### config.mk
export PLATFORM = asap7
export DESIGN_NAME = des_frame_rx
export DESIGN_NICKNAME = d
export VERILOG_FILES = /design/src/rtl/des_frame_rx.sv
export SDC_FILE = /design/constraint.sdc
export NUM_CORES = 1
export LEC_CHECK = 0
export BUFFER_PORTS_ARGS = -buffer_cell BUFx2_ASAP7_75t_R
export CAP_MARGIN = 20
export CORE_UTILIZATION = 32
export CORNER = TC
export DETAILED_ROUTE_END_ITERATION = 16
export HOLD_SLACK_MARGIN = 3.0
export MAX_ROUTING_LAYER = M5
export REMOVE_ABC_BUFFERS = 1
export SYNTH_ARGS = -nofsm -noshare
export SYNTH_HDL_FRONTEND = slang
export SYNTH_SLANG_ARGS = --single-unit
export TNS_END_PERCENT = 5
### constraint.sdc
# times in ps, capacitances in fF
create_clock -name i_Clk -period 437 [get_ports i_Clk]
set_clock_uncertainty 5 [all_clocks]
set_input_delay 43.7 -clock i_Clk [delete_from_list [all_inputs] [get_ports i_Clk]]
set_output_delay 43.7 -clock i_Clk [all_outputs]
set_load 2 [all_outputs]
### src/rtl/des_frame_rx.sv
// Frame receiver for the DES controller: one command byte followed by eight
// payload bytes, with an inter-byte timeout and overrun/bad-command reporting.
//
// state    | meaning
// ---------+--------------------------------------------------------------
// IDLE     | waiting for a command byte
// GET_DATA | collecting the 8 payload bytes, inter-byte timer running
// HOLD     | complete frame presented until the DES controller accepts it
module des_frame_rx #(
  parameter int TIMEOUT_CYCLES = 100000
) (
  input  logic        i_Clk,
  input  logic        i_Rst,
  input  logic        i_fRxDone,
  input  logic [7:0]  i_RxData,
  input  logic        i_fReady,
  output logic        o_fValid,
  output logic [1:0]  o_Cmd,
  output logic [63:0] o_Data,
  output logic        o_fErr,
  output logic [1:0]  o_ErrCode,
  output logic        o_fBusy
);

  localparam int TW = (TIMEOUT_CYCLES > 2) ? $clog2(TIMEOUT_CYCLES) : 1;
  localparam logic [TW-1:0] TIMER_MAX = TW'(TIMEOUT_CYCLES - 1);

  localparam logic [1:0] ERR_CMD     = 2'd1;
  localparam logic [1:0] ERR_TIMEOUT = 2'd2;
  localparam logic [1:0] ERR_OVERRUN = 2'd3;

  typedef enum logic [1:0] {
    IDLE     = 2'd0,
    GET_DATA = 2'd1,
    HOLD     = 2'd2
  } state_t;

  state_t        state_q, state_d;
  logic [2:0]    cnt_q, cnt_d;
  logic [TW-1:0] timer_q, timer_d;
  logic [1:0]    cmd_q, cmd_d;
  logic [63:0]   data_q, data_d;
  logic          err_q, err_d;
  logic [1:0]    err_code_q, err_code_d;

  always_ff @(posedge i_Clk or posedge i_Rst) begin
    if (i_Rst) begin
      state_q    <= IDLE;
      cnt_q      <= '0;
      timer_q    <= '0;
      cmd_q      <= '0;
      data_q     <= '0;
      err_q      <= 1'b0;
      err_code_q <= '0;
    end else begin
      state_q    <= state_d;
      cnt_q      <= cnt_d;
      timer_q    <= timer_d;
      cmd_q      <= cmd_d;
      data_q     <= data_d;
      err_q      <= err_d;
      err_code_q <= err_code_d;
    end
  end

  always_comb begin
    state_d    = state_q;
    cnt_d      = cnt_q;
    timer_d    = timer_q;
    cmd_d      = cmd_q;
    data_d     = data_q;
    err_d      = 1'b0;
    err_code_d = err_code_q;

    case (state_q)
      IDLE: begin
        if (i_fRxDone) begin
          if (i_RxData[7:2] == 6'd0) begin
            cmd_d   = i_RxData[1:0];
            cnt_d   = '0;
            timer_d = '0;
            data_d  = '0;
            state_d = GET_DATA;
          end else begin
            err_d      = 1'b1;
            err_code_d = ERR_CMD;
          end
        end
      end

      GET_DATA: begin
        // A strobe on the terminal timer cycle still counts as in time.
        if (i_fRxDone) begin
          data_d  = {data_q[55:0], i_RxData};
          cnt_d   = cnt_q + 3'd1;
          timer_d = '0;
          if (cnt_q == 3'd7) begin
            state_d = HOLD;
          end
        end else if (timer_q == TIMER_MAX) begin
          err_d      = 1'b1;
          err_code_d = ERR_TIMEOUT;
          cnt_d      = '0;
          timer_d    = '0;
          data_d     = '0;
          state_d    = IDLE;
        end else begin
          timer_d = timer_q + TW'(1);
        end
      end

      HOLD: begin
        if (i_fRxDone) begin
          err_d      = 1'b1;
          err_code_d = ERR_OVERRUN;
        end
        if (i_fReady) begin
          state_d = IDLE;
        end
      end

      default: begin
        state_d = IDLE;
      end
    endcase
  end

  assign o_fValid  = (state_q == HOLD);
  assign o_fBusy   = (state_q != IDLE);
  assign o_Cmd     = cmd_q;
  assign o_Data    = data_q;
  assign o_fErr    = err_q;
  assign o_ErrCode = err_code_q;

endmodule

==> results of run 1 <==
## layout by cell type (no fill, tap or decap), types with 7 or more instances in the layout
master       instances
BUFx2               92
DFFASRHQNx1         91
TIEHIx1             91
INVx1               80
AO32x1              46
AO22x1              19
OR3x1               11
OAI21x1             11
BUFx4                9
OR4x1                8
OR5x1                8
AND3x1               7
NAND2x1              7
AND2x2               7
## area by class of cell
cell class	instances	area, um2	area share, %
Clock buffer	14	1.750	2.414
Clock inverter	2	0.1750	0.2414
Inverter	81	3.572	4.928
Multi-Input combinational cell	165	18.56	25.60
Sequential cell	91	34.50	47.59
Tap cell	98	2.858	3.942
Tie cell	91	3.980	5.491
Timing Repair Buffer	95	7.100	9.795
## critical path: stages (launching register included)
cell	delay, ps
DFFASRHQNx1	76
OR5x1	69
OR5x1	57
AO21x2	65
BUFx3	49
AO32x1	37
## metrics by stage
stage          worst slack, ps  TNS, ps  std cells
3_5_place_dp             74.14        0        612
6_report                 68.25        0        637
3_3_place_gp             80.29        0        612
2_1_floorplan           -2.963   -14.82        428
5_1_grt                  59.75        0        637
4_1_cts                  68.83        0        637
## cells by family (layout without fill, tap and decap cells)
logic type                Yosys count  after routing
xor gates and xnor gates            6              6
AOI/OAI and AO/OA                  98             98
DFF                                91             91
and+or+nand+nor                    61             61
other                               1             91
buffers and inverters             105            192
## power by group through the flow
| stage | sequential, mW | combinational (mW) | clock, mW |
|---|---|---|---|
| final | 0.388 | 0.411 | 0.157 |
| after global routing | 0.393 | 0.436 | 0.167 |
| after CTS | 0.389 | 0.416 | 0.159 |
| after detailed placement | 0.396 | 0.414 | 0 |
| after global placement | 0.395 | 0.409 | 0 |
| after floorplan | 0.393 | 0.271 | 0 |
## sequential cells by signal, summed over array words and instances (netlist names)
signal,count
o_fErr,1
cnt_q,3
o_Cmd,2
timer_q,17
o_Data,64
state_q,2
o_ErrCode,2
## path summary, 6_finish.rpt
path | cells after the start | endpoint | slack, ps
max in group asynchronous | 3 | o_Data[1] | 297
setup / recovery | 5 | o_Data[41] | 68
hold reg to reg | 1 | cnt_q[0] | 60
setup reg to reg | 5 | o_Data[41] | 68
min in group i_Clk | 3 | o_Data[2] | 10
hold / removal | 2 | o_Data[53] | 0.8
## metal layers
layer / vias to the layer above / track usage [%] / wire, um
M3: 252 / 11.47 / 568
M4: 51 / 2.338 / 104
M2: 2392 / 14.18 / 447
M5: 0 / 1.788 / 39
M6: 0 / - / 0
M1: 1515 / - / -
M7: - / - / 0
==> impl_results.md, run 1 <==
- Class of the worst hold path: input pin to async pin
- Status: finished, final reports clean
- ANT cells: 0
- CTS Sinks: 91
- CP required: 492 ps
- DR vias: 4,210
- Final core occ: 40.75%
- Critical path class: flop to flop
- Syn_area_per_cell: 0.1613 um2
- R2R Path Start: timer_q[3]
- Vias per inst: 6.609
- Share of layout cells above drive strength 1: 26.72%
- DRT Wirelength: 1159 um
- Unique cell type count in the Yosys netlist: 29
- Clk pin slew, worst setup/hold paths: 26 ps
- Clk buf depth: 2
- Wire per inst: 1.819 um
- RSZ-0062 raised after global routing: no
- Synth area leader: DFFASRHQNx1
- Power, Total: 0.9557 mW
- Commonest cells post-synth: 91 x DFFASRHQNx1, 81 x INVx1, 46 x AO32x1, 24 x BUFx2, 19 x AO22x1
- Clock Latency Late Sink: 65 ps
- Comb pwr share: 43.0%
- First-pass DRT Iterations: 4
- Largest family of logic cells by synthesized area: compound AO/OA/AOI/OAI gates
- Worst vdd ir: 2345 uV
- CP max FO: 36
- Initial core utilization: 32.83%
- FF+latch count, synth: 91
- Top-area cell type share of the netlist area: 59.08%
- Die Width: 15.51 um
- DRC: 0
- CTS tree: built
- Final Cycle Share: 84.38%
- Endpoint class of the critical path: flop
- Maxcap violations: 0
- Critical Path AT: 424 ps
- Clock share of power: 16.4%
- CTS HTree Levels: 3
- Fin. Hold Viols: 0
- Leak: 44.15 nW
- Post_cts resized: 0
- CP Launch Type: flop
- Synth Warn #: 1
- Row cnt: 49
- Max Fclk: 2712 MHz
- Iter 0 DRT Violations: 155
- Power Density: 13,180 nW/um2
- Die H: 15.51 um
- Final Cell Area: 72.49 um2
- Adder-cell share of the synthesized area: 0%
- Worst-Margin Slew: 209.9 ps
- GRT Total Usage: 7.882%
- Post-synth ARST share: 100.0%
- Global-route wire length before repair: 1927 um
- Cts hold-fix bufs: 9
- IO Port Bufs: 82
- Compound-Gate Fraction of Synth Area: 20.17%
- Switching pwr: 0.3542 mW
- Detail Route Antenna Nets: 0
- Root Buffer: BUFx4
- Fin. max-slew vios: 0
- WHS: 0.8304 ps
- Vias in the first global route: 3,829
- Crit path launch: timer_q[3]
- Synth Flop Type: DFFASRHQNx1
- Placed Area: 69.91 um2
- Area grow syn2layout: 24.14%
- Final setup fails: 0
- Fillers: 878
- Cells after synthesis: 362
- Die Area: 240.5 um2
- Num CTS Buffers: 9
- XOR/XNOR Fraction of Synth Area: 1.673%
- Layout Nets: 546
- DPL Wire Length: 812.5 um
- Rel. slew slack: 34.41%
- Sequential Power Share: 40.6%
- Core Area: 177.9 um2
- Mapped Area: 58.39 um2
- Post-CTS setup buffers: 0
- Power Internal: 0.6014 mW
- Gr ovfl total: 0
- Synth top area cells: DFFASRHQNx1 59%, AO32x1 9.2%, INVx1 6.1%
- Switching share of total power: 37.06%
- GPL Wtd Cong: 0.5960
- Simple logic cell fraction of the synthesized area: 9.938%
- Largest net degree at the start of global routing: 64
- Tmin final: 368.8 ps
- I/O pin total: 83
- Top-count cell post-synth: DFFASRHQNx1
- Register area share after synthesis: 59.08%
(Power assumes the default switching activity.)
==> run 2, diff against run 1 <==
==> constraint.sdc (replaced) <==
# times in ps, capacitances in fF
create_clock -name i_Clk -period 300 [get_ports i_Clk]
set_clock_uncertainty 5 [all_clocks]
set_input_delay 30 -clock i_Clk [delete_from_list [all_inputs] [get_ports i_Clk]]
set_output_delay 30 -clock i_Clk [all_outputs]
set_load 2 [all_outputs]
==> run 2 against run 1 <==
  * The flow now finishes with violations (setup timing)
  * Hold slack better by 7.0 ps
  * Sequential share of layout area is 2.0 points lower
  * Setup slack worse by 79 ps
  * Final cell count is 5.7% higher
  * Critical endpoint is now timer_q[16]
  * Largest cell class unchanged
  * Largest power group unchanged
  * Highest routed layer unchanged
==> impl_results.md, run 2 (synthesis gave the netlist of run 1 again) <==
- M4 Routed Length: 106 um (was 104 um)
- GRT Total Usage: 8.218% (was 7.882%)
- Placed Cells: 634 (was 612)
- Power Internal: 0.8780 mW (was 0.6014 mW)
- Fin. Hold Viols: 0 (unchanged)
- DPL Wire Length: 884.2 um (was 812.5 um)
- Routed length on M2: 491 um (was 447 um)
- Gr ovfl total: 0 (unchanged)
- Layout Nets: 582 (was 546)
- CTS Sinks: 91 (unchanged)
- Wire per inst: 1.850 um (was 1.819 um)
- Largest net degree at the start of global routing: 57 (was 64)
- Switching share of total power: 37.52% (was 37.06%)
- Die H: 15.51 um (unchanged)
- Core Area: 177.9 um2 (unchanged)
- Vias per inst: 6.535 (was 6.609)
- CP Launch Type: flop (unchanged)
- Most common cell after layout, fill and taps aside: BUFx2 (unchanged)
- Critical Path AT: 366 ps (was 424 ps)
- Clk buf depth: 2 (unchanged)
- Clock share of power: 14.9% (was 16.4%)
- Row cnt: 49 (unchanged)
- Rel. slew slack: 58.08% (was 34.41%)
- Sequential Power Share: 39.5% (was 40.6%)
- Max Fclk: 3216 MHz (was 2712 MHz)
- RSZ-0062 raised after global routing: yes (was no)
- Critical path class: flop to flop (unchanged)
- Initial core utilization: 32.83% (unchanged)
- Power Density: 18,560 nW/um2 (was 13,180 nW/um2)
- Num CTS Buffers: 9 (unchanged)
- Maxcap violations: 0 (unchanged)
- Die Area: 240.5 um2 (unchanged)
- Area grow syn2layout: 29.66% (was 24.14%)
- Tmin final: 310.9 ps (was 368.8 ps)
- WHS: 7.815 ps (was 0.8304 ps)
- Comb pwr share: 45.7% (was 43.0%)
- Final setup fails: 17 (was 0)
- First-pass DRT Iterations: 3 (was 4)
- Leading cell types in the layout, fill and taps excluded: 104 x BUFx2, 91 x DFFASRHQNx1, 91 x TIEHIx1 (was 92 x BUFx2, 91 x DFFASRHQNx1, 91 x TIEHIx1)
- DRC: 0 (unchanged)
- Failing checks: setup timing
- CP required: 355 ps (was 492 ps)
- I/O pin total: 83 (unchanged)
- IO Port Bufs: 82 (unchanged)
- CTS tree: built (unchanged)
- CTS HTree Levels: 3 (unchanged)
- GPL Wtd Cong: 0.6015 (was 0.5960)
- Leak: 50.27 nW (was 44.15 nW)
- Fillers: 868 (was 878)
- Fin. max-slew vios: 0 (unchanged)
- Detail Route Antenna Nets: 0 (unchanged)
- Setup slack after layout: -10.94 ps (was 68.25 ps)
- Endpoint class of the critical path: flop (unchanged)
- Clock Latency Late Sink: 66 ps (was 65 ps)
- DR top layer: M5 (unchanged)
- Power, Total: 1.405 mW (was 0.9557 mW)
- Number of flip-flops in the largest register: 64 (unchanged)
- ANT cells: 0 (unchanged)
- Multi-input gate area: 18.56 um2 (unchanged)
- Switching pwr: 0.5273 mW (was 0.3542 mW)
- M3 WL post-DR: 604 um (was 568 um)
- Final core occ: 42.56% (was 40.75%)
- Clk pin slew, worst setup/hold paths: 26 ps (about the same)
- Root Buffer: BUFx4 (unchanged)
- Worst-Margin Slew: 134.2 ps (was 209.9 ps)
- Iter 0 DRT Violations: 155 (unchanged)
- Worst vdd ir: 3649 uV (was 2345 uV)
- DRT Wirelength: 1245 um (was 1159 um)
- CP max FO: 36 (unchanged)
- Final Cycle Share: 103.6% (was 84.38%)
- Global-route wire length before repair: 1977 um (was 1927 um)
- Layout Cells excl Fill: 673 (was 637)
- Share of layout cells above drive strength 1: 31.30% (was 26.72%)
- Sequential cell area: 34.50 um2 (unchanged)
- DR vias: 4,398 (was 4,210)
- Status: finished, violations left (was finished, final reports clean)
- Class of the worst hold path: input pin to async pin (unchanged)
- Vias in the first global route: 3,880 (was 3,829)
- Die Width: 15.51 um (unchanged)
run 2: cell types whose count changed in the layout (fill, tap and decap cells not counted):
cell | before | now
BUFx3 | 2 | 24
INVx5 | 1 | 0
BUFx8 | 2 | 1
INVx4 | 0 | 2
BUFx2 | 92 | 104
BUFx12f | 0 | 2
run 2: through the flow:
step / setup TNS (ps) / setup WS (ps) / instance area [um2]
CTS: -1.267 / -0.5756 / 75.22
global placement: 0 / 4.638 / 72.07
floorplan: -10615 / -140.0 / 60.58
detailed placement: -0.9161 / -0.9161 / 72.07
finish: -32.64 / -10.94 / 75.71
global route: -63.28 / -4.964 / 75.71
run 2: path summary, 6_finish.rpt:
kind / start / to / slack (ps) / cells after the start
worst min-delay path: i_Rst / o_Data[61] / 8 / 4
worst max register to register: timer_q[8] / timer_q[16] / -11 / 6
min in group i_Clk: i_fRxDone / o_ErrCode[0] / 10 / 3
worst max-delay path: timer_q[8] / timer_q[16] / -11 / 6
worst min register to register: cnt_q[0] / cnt_q[0] / 60 / 1
max in group asynchronous: i_Rst / cnt_q[2] / 166 / 5
run 2: routing by layer:
metal	up-vias	track usage, %
M1	1587	-
M7	-	-
M6	0	-
M5	0	2.024
M2	2492	14.96
M3	269	12.03
M4	50	2.013
run 2: worst max-delay path: stages, from the launching register on:
cell and delay, ps:
DFFASRHQNx1 75, INVx1 17, OR4x1 38, OR5x1 48, AO21x2 36, BUFx12f 25, OA211x2 49
run 2: final cells by class:
type                    count  area share (%)
clock buffers              13           1.906
inverters                  81           4.718
clock inverters             3          0.3274
multi-input cells         165           24.51
repair buffers            131           13.94
well taps                  98           3.774
tie cells                  91           5.257
flip-flops and latches     91           45.56
run 2: what timing repair did:
item,in CTS,in global routing
setup buffers,0,3
resized for setup,0,4
hold endpoints to repair,46,0
hold buffers,20,0
endpoints found under the setup margin,6,59
pin swaps,3,11
run 2: power by group through the flow:
| stage | logic (mW) | clock network, mW | registers (mW) |
|---|---|---|---|
| after global routing | 0.677 | 0.223 | 0.561 |
| after global placement | 0.627 | 0 | 0.565 |
| after detailed placement | 0.637 | 0 | 0.566 |
| after floorplan | 0.395 | 0 | 0.573 |
| after CTS | 0.643 | 0.212 | 0.556 |
| final | 0.642 | 0.209 | 0.555 |
==> run 3, diff against run 2 <==
--- a/config.mk
+++ b/config.mk
@@ -7,11 +7,12 @@
 export LEC_CHECK = 0
 export BUFFER_PORTS_ARGS = -buffer_cell BUFx2_ASAP7_75t_R
 export CAP_MARGIN = 20
-export CORE_UTILIZATION = 32
+export CORE_UTILIZATION = 50
 export CORNER = TC
 export DETAILED_ROUTE_END_ITERATION = 16
 export HOLD_SLACK_MARGIN = 3.0
 export MAX_ROUTING_LAYER = M5
+export PLACE_DENSITY = 0.77
 export REMOVE_ABC_BUFFERS = 1
 export SYNTH_ARGS = -nofsm -noshare
 export SYNTH_HDL_FRONTEND = slang
==> run 3 against run 2 <==
  * The flow still finishes with violations (setup timing)
  * Hold slack gained 4.8 ps
  * First-iteration DRC count increased by 17%
  * Die area is 32% lower
  * Wire length is 6.8% lower
  * Register-to-register slack improved by 8 ps
  * Total power down 0.31%
  * Critical path type unchanged
  * Critical endpoint is now timer_q[15]
==> impl_results.md, run 3 (synthesis gave the netlist of run 1 again) <==
- Initial core utilization: 51.60% (was 32.83%)
- Power Density: 18,510 nW/um2 (was 18,560 nW/um2)
- Worst path bufs/invs: 0 (was 2)
- M3 WL post-DR: 587 um (was 604 um)
- Status: finished, violations left (unchanged)
- R2R Path Start: timer_q[4] (was timer_q[8])
- Tmin final: 303.4 ps (was 310.9 ps)
- Placed Cells: 621 (was 634)
- Area grow syn2layout: 29.59% (was 29.66%)
- GRT Total Usage: 11.52% (was 8.218%)
- Wire per inst: 1.758 um (was 1.850 um)
- Worst-Margin Slew: 123.9 ps (was 134.2 ps)
- Leading cell types in the layout, fill and taps excluded: 107 x BUFx2, 91 x DFFASRHQNx1, 91 x TIEHIx1 (was 104 x BUFx2, 91 x DFFASRHQNx1, 91 x TIEHIx1)
- CP required: 342 ps (was 355 ps)
- Root Buffer: BUFx4 (unchanged)
- Critical Path AT: 345 ps (was 366 ps)
- Crit-path leading delay family: simple AND/OR/NAND/NOR gates (unchanged)
- I/O pin total: 83 (unchanged)
- CTS HTree Levels: 3 (unchanged)
- Detail Route Antenna Nets: 0 (unchanged)
- Row cnt: 39 (was 49)
- Fin. max-slew vios: 0 (unchanged)
- Fillers: 579 (was 868)
- DR vias: 4,381 (was 4,398)
- CP max FO: 4 (was 36)
- Fin. Hold Viols: 0 (unchanged)
- Core Area: 113.2 um2 (was 177.9 um2)
- Num CTS Buffers: 9 (unchanged)
- CTS Sinks: 91 (unchanged)
- Die H: 12.81 um (was 15.51 um)
- Hold Startpoint: i_fRxDone
- CTS tree: built (unchanged)
- Largest net degree at the start of global routing: 72 (was 57)
- Gr ovfl total: 0 (unchanged)
- Die Area: 164.0 um2 (was 240.5 um2)
- M4 Routed Length: 115 um (was 106 um)
- Routed length on M2: 414 um (was 491 um)
- Crit path max-delay cell type: DFFASRHQNx1 (unchanged)
- Worst-path cell chain: OR5x1, OR5x1, OR5x1, OAI21x1, AND3x2 (was INVx1, OR4x1, OR5x1, AO21x2, BUFx12f, OA211x2)
- Layout Nets: 589 (was 582)
- ANT cells: 0 (unchanged)
- Share of layout cells above drive strength 1: 32.30% (was 31.30%)
- Clk pin slew, worst setup/hold paths: 26 ps (about the same)
- Critical path class: flop to flop (unchanged)
- WHS: 12.64 ps (was 7.815 ps)
- Number of flip-flops in the largest register: 64 (unchanged)
- IO Port Bufs: 82 (unchanged)
- Worst vdd ir: 9553 uV (was 3649 uV)
- Iter 0 DRT Violations: 182 (was 155)
- DPL Wire Length: 824.7 um (was 884.2 um)
- Endpoint class of the critical path: flop (unchanged)
- CP most frequent cell: OR5x1
- Clock Latency Late Sink: 64 ps (was 66 ps)
- Vias per inst: 6.638 (was 6.535)
- Maxcap violations: 0 (unchanged)
- Die Width: 12.81 um (was 15.51 um)
- RSZ-0062 raised after global routing: yes (unchanged)
- Vias in the first global route: 4,186 (was 3,880)
- CP Launch Type: flop (unchanged)
- Final setup fails: 13 (was 17)
- Final Cycle Share: 101.1% (was 103.6%)
- Leak: 51.28 nW (was 50.27 nW)
- Global-route wire length before repair: 1927 um (was 1977 um)
- Most common cell after layout, fill and taps aside: BUFx2 (unchanged)
- DRT Wirelength: 1160 um (was 1245 um)
- Clk buf depth: 2 (unchanged)
- Power, Total: 1.401 mW (was 1.405 mW)
- First-pass DRT Iterations: 4 (was 3)
- Layout Cells excl Fill: 660 (was 673)
- DRC: 0 (unchanged)
- Crit path launch: timer_q[4] (was timer_q[8])
- Class of the worst hold path: input pin to flop (was input pin to async pin)
- GPL Wtd Cong: 0.5992 (was 0.6015)
- Failing checks: setup timing (unchanged)
- Rel. slew slack: 61.29% (was 58.08%)
- Setup slack after layout: -3.435 ps (was -10.94 ps)
- Max incr delay on CP: 64 ps (was 75 ps)
- Max Fclk: 3296 MHz (was 3216 MHz)
[run 3: cell types whose count changed in the layout (fill, tap and decap cells not counted)]
cell,change
INVx2,+1
OR2x6,+1
INVx5,+1
INVx1,-1
BUFx3,+3
INVx4,-1
OR2x2,-1
BUFx8,-1
BUFx10,-1
BUFx12f,-1
BUFx2,+3
BUFx6f,+4
[run 3: path summary, 6_finish.rpt]
kind | endpoint | slack [ps] | cells after the start
min in group asynchronous | o_Data[53] | 15 | 5
worst min register to register | cnt_q[0] | 59 | 1
max in group asynchronous | o_Data[34] | 177 | 6
worst max-delay path | timer_q[15] | -3 | 5
worst max register to register | timer_q[15] | -3 | 5
worst min-delay path | o_ErrCode[0] | 13 | 3
[run 3: layout make-up]
class	instances	area [um2]	share of cell area, %
inverters	81	3.587	4.740
clock inverters	3	0.2624	0.3468
well taps	78	2.274	3.006
tie cells	91	3.980	5.260
flip-flops and latches	91	34.50	45.59
clock buffers	13	1.341	1.773
repair buffers	138	11.08	14.64
multi-input cells	165	18.65	24.64
[run 3: power by group]
group | switching (mW) | internal (mW) | total (mW)
Sequential | 0.0494 | 0.508 | 0.557
Clock | 0.118 | 0.0829 | 0.201
Combinational | 0.357 | 0.285 | 0.643
Total | 0.525 | 0.876 | 1.40
[run 3: per-layer routing]
metal / GRT usage, % / part of all wire (%) / vias up
M1: - / - / 1601
M4: 2.162 / 9.9 / 54
M6: - / 0 / 0
M2: 19.96 / 36 / 2420
M7: - / 0 / -
M5: 2.935 / 3.6 / 0
M3: 18.24 / 51 / 306
[run 3: what timing repair did]
item	4_1_cts	5_1_grt
hold endpoints to repair	31	0
setup buffers	1	0
setup endpoints to repair	66	33
hold buffers	22	0
gates resized for setup	2	3
pin swaps	4	2
[run 3: per-stage QoR]
stage                     cell area [um2]  util, %  setup slack, ps  setup TNS [ps]
after detailed placement            72.04    63.66           -5.720          -117.4
after CTS                           75.54    66.76           -1.924          -1.924
after global routing                75.67    66.87           -8.715          -57.62
final                               75.67    66.87           -3.435          -14.88
after global placement              72.04    63.66          -0.9804         -0.9804
after floorplan                     60.58        -           -140.0          -10615
[run 3: worst register-to-register path, stage delays in order (launching register included)]
cell	delay, ps
DFFASRHQNx1	64
OR5x1	61
OR5x1	54
OR5x1	58
OAI21x1	16
AND3x2	29
